<file path="src/rtl/playseq_gravador_sequencia_if.sv">
// Bundle of the recorder's control, button, read-port and status signals.
// The master drives the controls; the recorder is the slave.
interface playseq_gravador_sequencia_if;
  logic       iniciar;
  logic       concluir;
  logic [3:0] botoes;
  logic [3:0] endereco_leitura;
  logic [3:0] dado_leitura;
  logic [3:0] tamanho;
  logic       pronto;
  logic       gravando;
  logic       erro;
  logic [3:0] db_estado;

  modport master (
    output iniciar, concluir, botoes, endereco_leitura,
    input  dado_leitura, tamanho, pronto, gravando, erro, db_estado
  );

  modport slave (
    input  iniciar, concluir, botoes, endereco_leitura,
    output dado_leitura, tamanho, pronto, gravando, erro, db_estado
  );
endinterface

</file>
<file path="src/rtl/playseq_gravador_sequencia.sv">
// Records up to 16 one-hot button plays into a 16x4 memory, closing on request,
// on the 16th play or after TIMEOUT idle cycles; memory is readable at any time.
module playseq_gravador_sequencia #(
  parameter int TIMEOUT = 5000
) (
  input  logic                          clock,
  input  logic                          reset,
  playseq_gravador_sequencia_if.slave   bus
);

  localparam int TW = (TIMEOUT > 2) ? $clog2(TIMEOUT) : 1;

  typedef enum logic [3:0] {
    OCIOSO        = 4'd0,
    ESPERA_JOGADA = 4'd1,
    REGISTRA      = 4'd2,
    ESPERA_SOLTAR = 4'd3,
    FINALIZADO    = 4'd4
  } state_t;

  state_t      r_state;
  logic [3:0]  r_endereco_escrita;
  logic [3:0]  r_tamanho;
  logic [3:0]  r_capturado;
  logic [TW-1:0] r_timeout;
  logic        r_prev_any;
  logic        r_pronto;
  logic        r_gravando;
  logic        r_erro;
  logic [3:0]  r_db_estado;
  logic [3:0]  r_mem [16];
  logic [3:0]  r_dado_leitura;

  logic w_press;
  logic w_onehot;
  logic w_timeout_hit;
  logic w_write;

  assign w_press       = ~r_prev_any & (|bus.botoes);
  assign w_onehot      = (bus.botoes & (bus.botoes - 4'd1)) == 4'd0;
  assign w_timeout_hit = r_timeout == TW'(TIMEOUT - 1);
  // iniciar takes priority over the pending write of REGISTRA.
  assign w_write       = (r_state == REGISTRA) && !bus.iniciar;

  // NOTE: all sequential state uses non-blocking assignments so every register
  // sees pre-edge values, independent of statement order.
  always_ff @(posedge clock or posedge reset) begin
    if (reset) begin
      r_state            <= OCIOSO;
      r_endereco_escrita <= '0;
      r_tamanho          <= '0;
      r_capturado        <= '0;
      r_timeout          <= '0;
      r_prev_any         <= 1'b0;
      r_pronto           <= 1'b0;
      r_gravando         <= 1'b0;
      r_erro             <= 1'b0;
      r_db_estado        <= OCIOSO;
    end else begin
      r_prev_any <= |bus.botoes;
      r_erro     <= 1'b0;
      if (bus.iniciar) begin
        r_state            <= ESPERA_JOGADA;
        r_db_estado        <= ESPERA_JOGADA;
        r_endereco_escrita <= '0;
        r_tamanho          <= '0;
        r_timeout          <= '0;
        r_pronto           <= 1'b0;
        r_gravando         <= 1'b1;
      end else begin
        unique case (r_state)
          ESPERA_JOGADA: begin
            if (w_press) begin
              r_capturado <= bus.botoes;
              r_timeout   <= '0;
              if (w_onehot) begin
                r_state     <= REGISTRA;
                r_db_estado <= REGISTRA;
              end else begin
                r_erro      <= 1'b1;
                r_state     <= ESPERA_SOLTAR;
                r_db_estado <= ESPERA_SOLTAR;
              end
            end else if (bus.concluir || w_timeout_hit) begin
              r_timeout  <= '0;
              r_gravando <= 1'b0;
              if (r_endereco_escrita != 4'd0) begin
                r_state     <= FINALIZADO;
                r_db_estado <= FINALIZADO;
                r_pronto    <= 1'b1;
              end else begin
                r_erro      <= 1'b1;
                r_state     <= OCIOSO;
                r_db_estado <= OCIOSO;
              end
            end else begin
              r_timeout <= r_timeout + TW'(1);
            end
          end
          REGISTRA: begin
            r_tamanho          <= r_endereco_escrita;
            r_endereco_escrita <= r_endereco_escrita + 4'd1;
            r_timeout          <= '0;
            if (r_endereco_escrita == 4'd15) begin
              r_state     <= FINALIZADO;
              r_db_estado <= FINALIZADO;
              r_pronto    <= 1'b1;
              r_gravando  <= 1'b0;
            end else begin
              r_state     <= ESPERA_SOLTAR;
              r_db_estado <= ESPERA_SOLTAR;
            end
          end
          ESPERA_SOLTAR: begin
            r_timeout <= '0;
            if (bus.botoes == 4'd0) begin
              r_state     <= ESPERA_JOGADA;
              r_db_estado <= ESPERA_JOGADA;
            end
          end
          OCIOSO, FINALIZADO: ;
          default: begin
            r_state     <= OCIOSO;
            r_db_estado <= OCIOSO;
            r_gravando  <= 1'b0;
            r_pronto    <= 1'b0;
          end
        endcase
      end
    end
  end

  // NOTE: the memory is cleared by reset, so it is built from flops rather
  // than a RAM macro; the read register returns the pre-write word on collision.
  always_ff @(posedge clock or posedge reset) begin
    if (reset) begin
      for (int i = 0; i < 16; i++) r_mem[i] <= '0;
      r_dado_leitura <= '0;
    end else begin
      r_dado_leitura <= r_mem[bus.endereco_leitura];
      if (w_write) r_mem[r_endereco_escrita] <= r_capturado;
    end
  end

  assign bus.dado_leitura = r_dado_leitura;
  assign bus.tamanho      = r_tamanho;
  assign bus.pronto       = r_pronto;
  assign bus.gravando     = r_gravando;
  assign bus.erro         = r_erro;
  assign bus.db_estado    = r_db_estado;

endmodule

</file>
<file path="src/flat_wrapper.sv">
// flat-port wrapper written by rule: the top's interface ports become plain ports
module playseq_gravador_sequencia_flat 
#(
  parameter int TIMEOUT = 5000
)
  (clock, reset, bus_iniciar, bus_concluir, bus_botoes, bus_endereco_leitura, bus_dado_leitura, bus_tamanho, bus_pronto, bus_gravando, bus_erro, bus_db_estado);
  playseq_gravador_sequencia_if bus_i ();
  input  logic clock;
  input  logic reset;
  input wire logic [$bits(bus_i.iniciar)-1:0] bus_iniciar;
  input wire logic [$bits(bus_i.concluir)-1:0] bus_concluir;
  input wire logic [$bits(bus_i.botoes)-1:0] bus_botoes;
  input wire logic [$bits(bus_i.endereco_leitura)-1:0] bus_endereco_leitura;
  output wire logic [$bits(bus_i.dado_leitura)-1:0] bus_dado_leitura;
  output wire logic [$bits(bus_i.tamanho)-1:0] bus_tamanho;
  output wire logic [$bits(bus_i.pronto)-1:0] bus_pronto;
  output wire logic [$bits(bus_i.gravando)-1:0] bus_gravando;
  output wire logic [$bits(bus_i.erro)-1:0] bus_erro;
  output wire logic [$bits(bus_i.db_estado)-1:0] bus_db_estado;
  assign bus_i.iniciar = bus_iniciar;
  assign bus_i.concluir = bus_concluir;
  assign bus_i.botoes = bus_botoes;
  assign bus_i.endereco_leitura = bus_endereco_leitura;
  assign bus_dado_leitura = bus_i.dado_leitura;
  assign bus_tamanho = bus_i.tamanho;
  assign bus_pronto = bus_i.pronto;
  assign bus_gravando = bus_i.gravando;
  assign bus_erro = bus_i.erro;
  assign bus_db_estado = bus_i.db_estado;
  playseq_gravador_sequencia #(.TIMEOUT(TIMEOUT)) u_core (.clock(clock), .reset(reset), .bus(bus_i));
endmodule
</file>
<file path="config.mk">
export PLATFORM = asap7
export DESIGN_NAME = playseq_gravador_sequencia_flat
export DESIGN_NICKNAME = d
export VERILOG_FILES = /design/src/rtl/playseq_gravador_sequencia_if.sv /design/src/rtl/playseq_gravador_sequencia.sv /design/src/flat_wrapper.sv
export SDC_FILE = /design/constraint.sdc
export NUM_CORES = 1
export LEC_CHECK = 0
export BUFFER_PORTS_ARGS = -buffer_cell BUFx4_ASAP7_75t_R
export CORE_UTILIZATION = 62
export CORNER = TC
export DETAILED_ROUTE_END_ITERATION = 10
export GPL_TIMING_DRIVEN = 0
export PLACE_DENSITY = 0.82
export SLEW_MARGIN = 20
export SYNTH_ARGS = -nofsm -noshare
export SYNTH_HDL_FRONTEND = slang
export SYNTH_SLANG_ARGS = --single-unit
export TNS_END_PERCENT = 5
</file>
<file path="constraint.sdc">
# times in ps, capacitances in fF
create_clock -name clock -period 330 [get_ports clock]
set_input_delay 33 -clock clock [delete_from_list [all_inputs] [get_ports clock]]
set_output_delay 33 -clock clock [all_outputs]
set_load 2 [all_outputs]
</file>
Yosys cells after proc, flatten, opt, wreduce, memory -nomap -nowiden

Index checks and enable logic that the tools add are counted.

$add $sub $neg: 3
Multipliers: 0
Divide/modulo/power cells: 0
$lt $le $gt $ge: 3
Equality and inequality tests: 14
Shifts and indexed selects: 0
Multiplexer cells: 39
Bitwise gates (word level): 6
Reductions and logical operators: 18

Operator list:

| operator                                                    | number |
|---|---|
| bitwise mux 64 bit                                          | 1 |
| two-way mux 4 bit                                           | 11 |
| two-way mux 13 bit                                          | 3 |
| case mux 13 bit (2 select lines)                            | 1 |
| binary-select mux 4 bit (select 4 bit)                      | 1 |
| demux 4 bit (select 4 bit)                                  | 1 |
| two-way mux 1 bit                                           | 16 |
| case mux 4 bit (4 select lines)                             | 1 |
| adder 13 x 1 -> 13 bit (second input constant)              | 1 |
| equality test 13 bit (second input constant)                | 1 |
| logical NOT 4 bit                                           | 3 |
| greater-or-equal comparator 5 bit (second input constant)   | 2 |
| inverter 4 -> 5 bit                                         | 2 |
| != test 3 x 2 -> 1 bit (second input constant)              | 3 |
| equality test 4 x 2 -> 1 bit (second input constant)        | 2 |
| two-way mux 3 bit                                           | 2 |
| != test 3 bit (second input constant)                       | 2 |
| case mux 1 bit (3 select lines)                             | 2 |
| AND reduction 3 bit                                         | 2 |
| less-than comparator 5 x 1 -> 1 bit (second input constant) | 1 |
| AND reduction 5 bit                                         | 1 |
| adder 4 x 1 -> 4 bit (second input constant)                | 1 |
| AND 4 bit                                                   | 1 |
| equality test 4 x 1 -> 1 bit (second input constant)        | 1 |
| other kinds (18)                                            | 21 |

Register bits after elaboration: 101
Bits in latches: 0
RAM bits: 0
Memory bits (read-only): 0
Bits of input ports: 12
Output and inout bits: 15
Logic and storage cells: 109
Memories kept: 0

Logic depth before layout (Yosys ltp)

Gate-level depths: netlist of the first run.

Word-level depth: 7
Mapped depth: 8

Least setup slack after synthesis of the first run

Ideal clock, no wire load.

Path type: register -> register
Start: register u_core.r_timeout[0]
End: register u_core.r_timeout[9]
Library setup time: 18.8 ps
Arrival: 276.6 ps
Data required time: 311.2 ps
Setup slack: 34.6 ps
Cell stages (with the launch flop): 6
Clock period less this slack: 295.4 ps
Cells stage by stage: DFFASRHQNx1 -> OR4x1 -> OR3x1 -> OR5x1 -> XOR2x2 -> AND2x2

Cells in the longest elaborated chain, start to end: 6

Ends and longest elaborated chain:

| what                                                                           | RTL line                         | text |
|---|---|---|
| from (decl)                                                                    | playseq_gravador_sequencia.sv:25 | `logic [TW-1:0] r_timeout;` |
| from (signal assigned)                                                         | playseq_gravador_sequencia.sv:97 | `r_timeout <= r_timeout + TW'(1);` |
| parallel branches: the longest is 2 deep, another holds adder 13 x 1 -> 13 bit | --                               |  |
| two-way mux 13 bit (*)                                                         | playseq_gravador_sequencia.sv:84 | `end else if (bus.concluir \|\| w_timeout_hit) begin` |
| two-way mux 13 bit (*)                                                         | playseq_gravador_sequencia.sv:73 | `if (w_press) begin` |
| case mux 13 bit (2 select lines) (*)                                           | playseq_gravador_sequencia.sv:71 | `unique case (r_state)` |
| two-way mux 13 bit (*)                                                         | playseq_gravador_sequencia.sv:62 | `if (bus.iniciar) begin` |

Every way passes the cells marked *.
A chain may end at the register's enable or synchronous reset.

Worst setup path in the final report of the first run

Same ends and word-level chain as after synthesis.

==> flow_summary.toml, run 1 <==
[setup_path]
critPathKind = "register to register"
critPathLaunchType = "register"
cp-end-kind = "register"
crit_fanout = 7
cp.arrival_ps = 366
cp.required_ps = 381

[grt]
grt_overflow_total = 0
grt.busiest_layer = "M2"
use_m2_pct = 25.15
grt_max_degree = 47
globalRoutem4Util_pct = 2.186
grt_pass1_vias = 5193
grt_pass1_wl_mm = 2.535
m3_usage_pct = 23.35
globalRouteTotalUtil_pct = 10.90

[timing]
min_period_ps = 315.0
setup_tns_ps = 0
report.final.slew_viol_count = 0
tightest_slew_ps = 85.80
hold_viol_final = 0
rsz0062_at_grt = "false"
finalCritPeriodShare_pct = 95.46
max_freq_ghz = 3.174
setup_viol = 0
worst_slack_ps = 14.98
finClkSkew_ps = 4.985
maxSlewHeadroom_pct = 73.19

[synth]
syn_area_per_cell_sq_um = 0.1403
synth_area_leaders = "DFFASRHQNx1 46%, NAND2x1 8.0%, OA21x2 7.0%"
ys_warn_count = 1
seq_area_frac_synth_pct = 46.18
ys_seq_elements = 100
syn-instance-count = 585
synth_area_leader_cell = "DFFASRHQNx1"
netlist-cell-type-count = 39
synth_flop_cell = "DFFASRHQNx1"
yosys.area.top_type_share_pct = 46.18
synth_area_sq_um = 82.09
async_flop_share_pct = 100.0

[clocking]
numCtsBuffers = 9
htreeDepth = 3
clock_sinks = 100
cts_tree = "done"
worstSkewPairLatency_ps = 67
cts_max_path_buffers = 2
root_buffer = "BUFx4"
post_cts_resized = 0
cts.clk_slew.worst_paths_ps = 29

[finish]
antenna_cells = 0
fillers = 684
fin_area_sq_um = 94.11
final_util_pct = 72.50
syn_to_final_growth_pct = 14.65
drive_gt1_share_pct = 31.33
layout.nets = 738

[power]
pwr_density_cell_nw_per_um2 = 9270
peakVddDrop_mv = 3.213
power.total_w = 0.0008724
power.leakage_nw = 72.62

[detailed_routing]
first_iter_violations = 187
drtPass1Iterations = 4
vias = 5773
avgViaCountPerCell = 7.083
wl_per_cell_um = 1.913
drc_errors = 0
detail-route-antenna-nets = 0
wirelength_mm = 1.559

[placed_design]
placed_area_sq_um = 91.91
numPortBuffers = 22
place_worst_setup_slack_ps = 18.06
place_hpwl_mm = 1.172
gp_congestion = 0.5614

[worst_hold_path]
hold_class = "input pin to async pin"

[die]
core-area_sq_um = 129.8
dieArea_sq_um = 182.4
pin_count = 27
rows = 42
die_y_um = 13.51
dieWidth_um = 13.51
floorplan.initialDensity_pct = 63.23

[outcome]
status = "completed"

[run]
maxCapViolations = 0
==> report_power, final <==
group	total, W	switching [W]	internal [W]
Combinational	0.000328	0.000191	0.000137
Sequential	0.000346	0.0000273	0.000318
Clock	0.000199	0.000122	0.0000769
==> cells in the final DEF (no fill, tap or decap), drive strengths merged, types with 5 or more instances in the layout <==
master	n
TIEHI	100
INV	73
AO32	6
OA21	56
AND4	9
OAI21	8
OR3	14
NOR2	7
OA211	33
AOI21	29
NAND2	75
AND3	28
OR2	5
OR4	8
AO21	39
AND5	5
AND2	32
DFFASRHQN	100
BUF	83
==> Yosys cell counts (all sizes together) (8+ instances only) <==
cell type / n
OAI21: 8
INV: 68
BUF: 41
OA211: 33
OR3: 14
AND4: 9
AOI21: 29
DFFASRHQN: 100
AND3: 28
AO21: 39
NAND2: 75
OR4: 8
OA21: 56
AND2: 32
==> worst max-delay path, stage by stage (launching register included) <==
cell and delay, ps:
DFFASRHQNx1 86, OR4x1 61, OR3x1 46, OR5x1 53, XOR2x2 35, AND2x2 19
==> final timing paths <==
kind                                     start                  end  slack [ps]  cells past startpoint
min in group clock                 bus_iniciar    u_core.bus.pronto          11                      3
max in group asynchronous                reset     u_core.r_mem[60]         204                      6
hold / removal                           reset  u_core.r_timeout[8]          10                      4
hold reg to reg               u_core.r_mem[42]     u_core.r_mem[42]          59                      1
setup reg to reg           u_core.r_timeout[0]  u_core.r_timeout[9]          15                      5
setup / recovery           u_core.r_timeout[0]  u_core.r_timeout[9]          15                      5
==> per-layer routing <==
metal | share of wire, % | routed length, um | vias to the layer above
M7 | 0 | 0 | -
M6 | 0 | 0 | 0
M5 | 1.7 | 27 | 0
M4 | 9.9 | 154 | 29
M3 | 53 | 824 | 397
M2 | 35 | 553 | 3183
M1 | - | - | 2164
==> per-stage QoR <==
step | instances | hold slack [ps]
after floorplan | 684 | 40.90
after global placement | 790 | 58.11
after detailed placement | 792 | 50.38
after CTS | 815 | 8.311
after global routing | 815 | 6.553
final | 815 | 10.38
==> state kept, by name (all words and copies together) (netlist names) <==
name / flops
u_core.r_endereco_escrita: 4
u_core.r_timeout: 13
u_core.bus.dado_leitura: 4
u_core.r_state: 3
u_core.bus.tamanho: 4
u_core.r_mem: 64
u_core.bus.erro: 1
u_core.bus.pronto: 1
u_core.bus.gravando: 1
u_core.r_prev_any: 1
u_core.r_capturado: 4
==> area by class of cell <==
cell class | instances | area, sq um | area share, %
clock buffers | 11 | 1.268 | 1.348
tie cells | 101 | 4.418 | 4.694
plain buffers | 41 | 3.178 | 3.377
clock inverters | 5 | 0.4228 | 0.4493
repair buffers | 31 | 3.514 | 3.734
inverters | 68 | 3.062 | 3.253
flip-flops and latches | 100 | 37.91 | 40.28
multi-input cells | 374 | 37.89 | 40.26
well taps | 84 | 2.449 | 2.603
==> cell families (layout without fill, tap and decap cells) <==
| kind of cell | Yosys count | count (layout) | share of synthesized area [%] |
|---|---|---|---|
| xor gates and xnor gates | 6 | 6 | 1.190 |
| DFF | 100 | 100 | 46.18 |
| AOI/OAI and AO/OA | 178 | 178 | 23.62 |
| buffers and inverters | 109 | 156 | 7.549 |
| other | 2 | 101 | 0.1066 |
| adders and majority gates | 1 | 1 | 0.1599 |
| and+or+nand+nor | 189 | 189 | 21.19 |
==> timing repair <==
action	in CTS	in global routing
setup buffers	0	0
hold buffers	7	0
hold endpoints to repair	25	0
Note: power is estimated with default switching activity, not from simulation.
==> run 2: changes to the inputs <==
--- a/config.mk
+++ b/config.mk
@@ -10,6 +10,7 @@
 export CORNER = TC
 export DETAILED_ROUTE_END_ITERATION = 10
 export GPL_TIMING_DRIVEN = 0
+export MAX_ROUTING_LAYER = M5
 export PLACE_DENSITY = 0.82
 export SLEW_MARGIN = 20
 export SYNTH_ARGS = -nofsm -noshare
==> flow_summary.toml, run 2 (synthesized netlist as in run 1, its figures left out) <==
[outcome]
status = "completed"

[timing]
tightest_slew_ps = 86.95
rsz0062_at_grt = "false"
finalCritPeriodShare_pct = 95.56
report.final.slew_viol_count = 0
maxSlewHeadroom_pct = 72.83
finClkSkew_ps = 4.706
min_period_ps = 315.3
hold_viol_final = 0
holdWs_ps = 10.73
setup_viol = 0
max_freq_ghz = 3.171

[die]
die_y_um = 13.51
pin_count = 27
dieWidth_um = 13.51
core-area_sq_um = 129.8
rows = 42
floorplan.initialDensity_pct = 63.23
dieArea_sq_um = 182.4

[detailed_routing]
route.m4.wl_um = 143
wl_per_cell_um = 1.914
first_iter_violations = 175
route.m3.wl_um = 830
drtPass1Iterations = 4
wl_m2_um = 562
avgViaCountPerCell = 7.093
vias = 5781
drc_errors = 0
top_layer = "M5"
wirelength_mm = 1.560
detail-route-antenna-nets = 0

[grt]
globalRouteTotalUtil_pct = 14.27
grt_overflow_total = 0
grt_pass1_vias = 5173
grt_pass1_wl_mm = 2.534
grt_max_degree = 47

[placed_design]
gp_congestion = 0.5849
place_hpwl_mm = 1.172
numPortBuffers = 22
dp.cells = 792

[setup_path]
cp.arrival_ps = 366
r2r-start = "u_core.r_state[1]"
reg2reg_depth = 6
crit_fanout = 10
critPathLaunchType = "register"
ff2ff_setup_slack_ps = 15
critPathKind = "register to register"
cp.required_ps = 380
crit_start = "u_core.r_state[1]"
r2r-end = "u_core.r_timeout[8]"
cp-end-kind = "register"

[clocking]
cts.clk_slew.worst_paths_ps = 29
cts_tree = "done"
numCtsBuffers = 9
cts_max_path_buffers = 2
root_buffer = "BUFx4"
htreeDepth = 3
worstSkewPairLatency_ps = 67
clock_sinks = 100

[finish]
largest_reg_flops = 64
multi_input_comb_area_sq_um = 37.89
antenna_cells = 0
drive_gt1_share_pct = 31.33
fillers = 684
syn_to_final_growth_pct = 14.65
reg_top3 = "u_core.r_mem x64, u_core.r_timeout x13"
fin_cells = 815
seqCellArea_sq_um = 37.91
largest-register = "u_core.r_mem"
layout.nets = 738
final_cell_mix = "100 x DFFASRHQNx1, 100 x TIEHIx1, 75 x NAND2x1"

[power]
power.leakage_nw = 72.62
pwr_density_cell_nw_per_um2 = 9262
peakVddDrop_mv = 3.220
power.total_w = 0.0008717

[worst_hold_path]
hold_class = "input pin to async pin"

[run]
maxCapViolations = 0
==> run 2: cell counts in the layout (fill, tap and decap cells not counted) <==
No cell type changed its count.
==> run 2: critical path, cell delays in order, from the launching register on <==
cell	delay [ps]
DFFASRHQNx1	86
NAND2x1	43
AOI21x1	25
BUFx2	40
OR4x1	47
XOR2x2	36
AND2x2	19
==> run 2: repair_timing <==
item	in CTS	in global routing
setup buffers	0	0
gates resized for setup	0	0
hold buffers	7	0
endpoints found under the hold margin	25	0
==> run 2: worst max path at each step <==
stage                                             to  slack (ps)  cells after the start
final                            u_core.r_timeout[8]          15                      6
after global placement              u_core.r_mem[62]         -57                      2
after global routing             u_core.r_timeout[8]          10                      6
after CTS                        u_core.r_timeout[9]          18                      5
after detailed placement        u_core.r_timeout[12]          18                      5
after floorplan           u_core.bus.dado_leitura[0]          32                      1
==> run 2: area by class of cell <==
cell class              instances  share of cell area (%)
plain buffers                  41                   3.377
clock buffers                  11                   1.348
clock inverters                 5                  0.4493
inverters                      68                   3.253
multi-input cells             374                   40.26
flip-flops and latches        100                   40.28
well taps                      84                   2.603
tie cells                     101                   4.694
repair buffers                 31                   3.734
==> run 2: metrics by stage <==
| step | TNS [ps] | cell area, sq um | utilization [%] | worst slack, ps |
|---|---|---|---|---|
| finish | 0 | 94.11 | 72.50 | 14.67 |
| CTS | 0 | 94.11 | 72.50 | 17.62 |
| floorplan | 0 | 86.42 | - | 31.66 |
| global route | 0 | 94.11 | 72.50 | 9.611 |
| global placement | -5148 | 91.11 | 70.18 | -57.01 |
| detailed placement | 0 | 91.91 | 70.80 | 18.03 |
==> run 2: where the power goes <==
group | switching, W | internal (W) | leakage (nW)
registers | 0.0000272 | 0.000318 | 17.0
clock network | 0.000121 | 0.0000769 | 2.04
logic | 0.000191 | 0.000137 | 53.6
total | 0.000339 | 0.000532 | 72.6
==> run 2: layer usage <==
metal / GRT usage (%) / vias up
M7: - / -
M6: - / 0
M5: 2.424 / 0
M4: 1.943 / 26
M3: 23.28 / 384
M2: 25.65 / 3207
M1: - / 2164
==> run 3: changes to the inputs <==
--- a/config.mk
+++ b/config.mk
@@ -5,13 +5,13 @@
 export SDC_FILE = /design/constraint.sdc
 export NUM_CORES = 1
 export LEC_CHECK = 0
+export ABC_AREA = 1
 export BUFFER_PORTS_ARGS = -buffer_cell BUFx4_ASAP7_75t_R
-export CORE_UTILIZATION = 62
+export CORE_UTILIZATION = 30
 export CORNER = TC
 export DETAILED_ROUTE_END_ITERATION = 10
 export GPL_TIMING_DRIVEN = 0
 export MAX_ROUTING_LAYER = M5
-export PLACE_DENSITY = 0.82
 export SLEW_MARGIN = 20
 export SYNTH_ARGS = -nofsm -noshare
 export SYNTH_HDL_FRONTEND = slang
==> flow_summary.toml, run 3 <==
[outcome]
status = "completed"

[die]
dieWidth_um = 18.73
rows = 61
die_y_um = 18.73
floorplan.initialDensity_pct = 30.56
pin_count = 27
dieArea_sq_um = 350.9
core-area_sq_um = 274.8

[timing]
tightest_slew_ps = 79.27
setup_viol = 0
finClkSkew_ps = 5.671
hold_viol_final = 0
report.final.slew_viol_count = 0
finalCritPeriodShare_pct = 96.09
max_freq_ghz = 3.153
min_period_ps = 317.1
maxSlewHeadroom_pct = 75.23
rsz0062_at_grt = "false"

[finish]
reg_top3 = "u_core.r_mem x64, u_core.r_timeout x13"
antenna_cells = 0
largest-register = "u_core.r_mem"
largest_reg_flops = 64
final_cell_mix = "141 x AO21x1, 100 x DFFASRHQNx1, 100 x TIEHIx1"
layout.nets = 766
layout_commonest_cell = "AO21x1"
drive_gt1_share_pct = 17.52
final_util_pct = 35.41
syn_to_final_growth_pct = 15.85
fillers = 1409

[setup_path]
cp.arrival_ps = 370
crit_fanout = 10
r2r-end = "u_core.r_mem[36]"
r2r-start = "u_core.r_endereco_escrita[0]"
cp.required_ps = 383
critPathKind = "register to register"
critPathLaunchType = "register"
cp-end-kind = "register"
ff2ff_setup_slack_ps = 13
crit_start = "u_core.r_endereco_escrita[0]"
reg2reg_depth = 6

[detailed_routing]
avgViaCountPerCell = 6.646
wl_per_cell_um = 2.072
wl_m2_um = 784
wirelength_mm = 1.825
drtPass1Iterations = 3
vias = 5855
first_iter_violations = 74
drc_errors = 0
detail-route-antenna-nets = 0
route.m3.wl_um = 899
route.m4.wl_um = 126

[synth]
ys_seq_elements = 100
seq_area_frac_synth_pct = 45.13
async_flop_share_pct = 100.0
synthTopCellsByCount = "141 x AO21x1, 100 x DFFASRHQNx1, 74 x NAND2x1, 59 x OR3x1, 50 x INVx1"
ys_warn_count = 1
netlist-cell-type-count = 35
yosys.area.top_type_share_pct = 45.13
synth-simple-area-share_pct = 24.53
syn-instance-count = 613
syn_area_per_cell_sq_um = 0.1370
synth_comb_area_leader = "simple AND/OR/NAND/NOR gates"
synth_area_leaders = "DFFASRHQNx1 45%, AO21x1 15%, NAND2x1 7.7%"
synth_compound_area_share_pct = 22.65
yosysMostFrequentCell = "AO21x1"
synth-xor-area-share_pct = 1.146
synth_area_sq_um = 84.00
synth_area_leader_cell = "DFFASRHQNx1"
synth_flop_cell = "DFFASRHQNx1"
synth-adder-area-share_pct = 0

[clocking]
post_cts_resized = 0
htreeDepth = 3
cts_max_path_buffers = 2
numCtsBuffers = 9
cts.clk_slew.worst_paths_ps = 31
clock_sinks = 100
cts_tree = "done"
cts_setup_buffers = 0
worstSkewPairLatency_ps = 69
root_buffer = "BUFx4"

[grt]
grt_max_degree = 45
globalRouteTotalUtil_pct = 8.593
grt_pass1_vias = 5337
grt_overflow_total = 0
grt_pass1_wl_mm = 2.869

[power]
power.total_w = 0.0007434
peakVddDrop_mv = 2.759
power.leakage_nw = 73.61
pwr_density_cell_nw_per_um2 = 7640

[placed_design]
gp_congestion = 0.6120
place_hpwl_mm = 1.315
numPortBuffers = 22

[worst_hold_path]
hold_class = "input pin to async pin"

[run]
maxCapViolations = 0
==> run 3: changes by cell type after synthesis, sizes merged, moves of 23 or more <==
cell and change:
AND2 -23, AO21 +102, NOR2 +36, OA21 -47, OA211 -32, OR3 +46
==> run 3: metrics by stage <==
step           instance area [sq um]  setup WS, ps  hold slack [ps]  TNS, ps  instances
2_1_floorplan                  88.33         31.66            40.90        0        712
3_3_place_gp                   94.13        -83.55            59.16    -7629        856
3_5_place_dp                   95.05         15.78            51.05        0        858
4_1_cts                        97.31         13.18            6.386        0        881
5_1_grt                        97.31        0.8444            4.352        0        881
6_report                       97.31         12.89            7.129        0        881
==> run 3: power breakdown <==
part / switching (W) / leakage (nW) / internal (W)
Clock: 0.000126 / 2.15 / 0.0000820
Combinational: 0.000119 / 52.6 / 0.0000717
Sequential: 0.0000296 / 18.8 / 0.000315
Total: 0.000275 / 73.6 / 0.000469
==> run 3: worst max path at each step <==
stage | endpoint | cells past startpoint
3_5_place_dp | u_core.r_mem[36] | 6
2_1_floorplan | u_core.bus.dado_leitura[0] | 1
5_1_grt | u_core.r_mem[37] | 6
3_3_place_gp | u_core.r_mem[52] | 2
4_1_cts | u_core.r_mem[37] | 6
6_report | u_core.r_mem[36] | 6
==> run 3: what timing repair did <==
action / 4_1_cts / 5_1_grt
endpoints found under the setup margin: 0 / 0
hold endpoints to repair: 24 / 0
hold buffers: 7 / 0
==> run 3: cells by family after synthesis <==
kind of cell | after synthesis
AOI/OAI and AO/OA | 197
xor gates and xnor gates | 6
buffers and inverters | 91
DFF | 100
other | 2
and+or+nand+nor | 217
==> run 3: layout make-up <==
| class | count | area (sq um) | share of cell area [%] |
|---|---|---|---|
| inverters | 56 | 2.639 | 2.712 |
| flip-flops and latches | 100 | 37.91 | 38.96 |
| well taps | 122 | 3.558 | 3.656 |
| clock buffers | 12 | 1.371 | 1.408 |
| multi-input cells | 420 | 40.59 | 41.71 |
| clock inverters | 4 | 0.3791 | 0.3896 |
| repair buffers | 31 | 3.630 | 3.731 |
| plain buffers | 35 | 2.814 | 2.892 |
| tie cells | 101 | 4.418 | 4.540 |
==> run 3: worst max-delay path, cell delays in order (launching register included) <==
cell,delay [ps]
DFFASRHQNx1,74
INVx1,29
NOR2x1,46
INVx1,46
BUFx2,46
OR3x1,40
NAND2x2,14
==> run 3: routing by layer <==
metal / part of all wire, % / GRT usage [%] / vias to the layer above
M7: 0 / - / -
M6: 0 / - / 0
M5: 0.77 / 0.8923 / 0
M4: 6.9 / 1.614 / 18
M3: 49 / 13.13 / 237
M2: 43 / 16.48 / 3378
M1: - / - / 2222
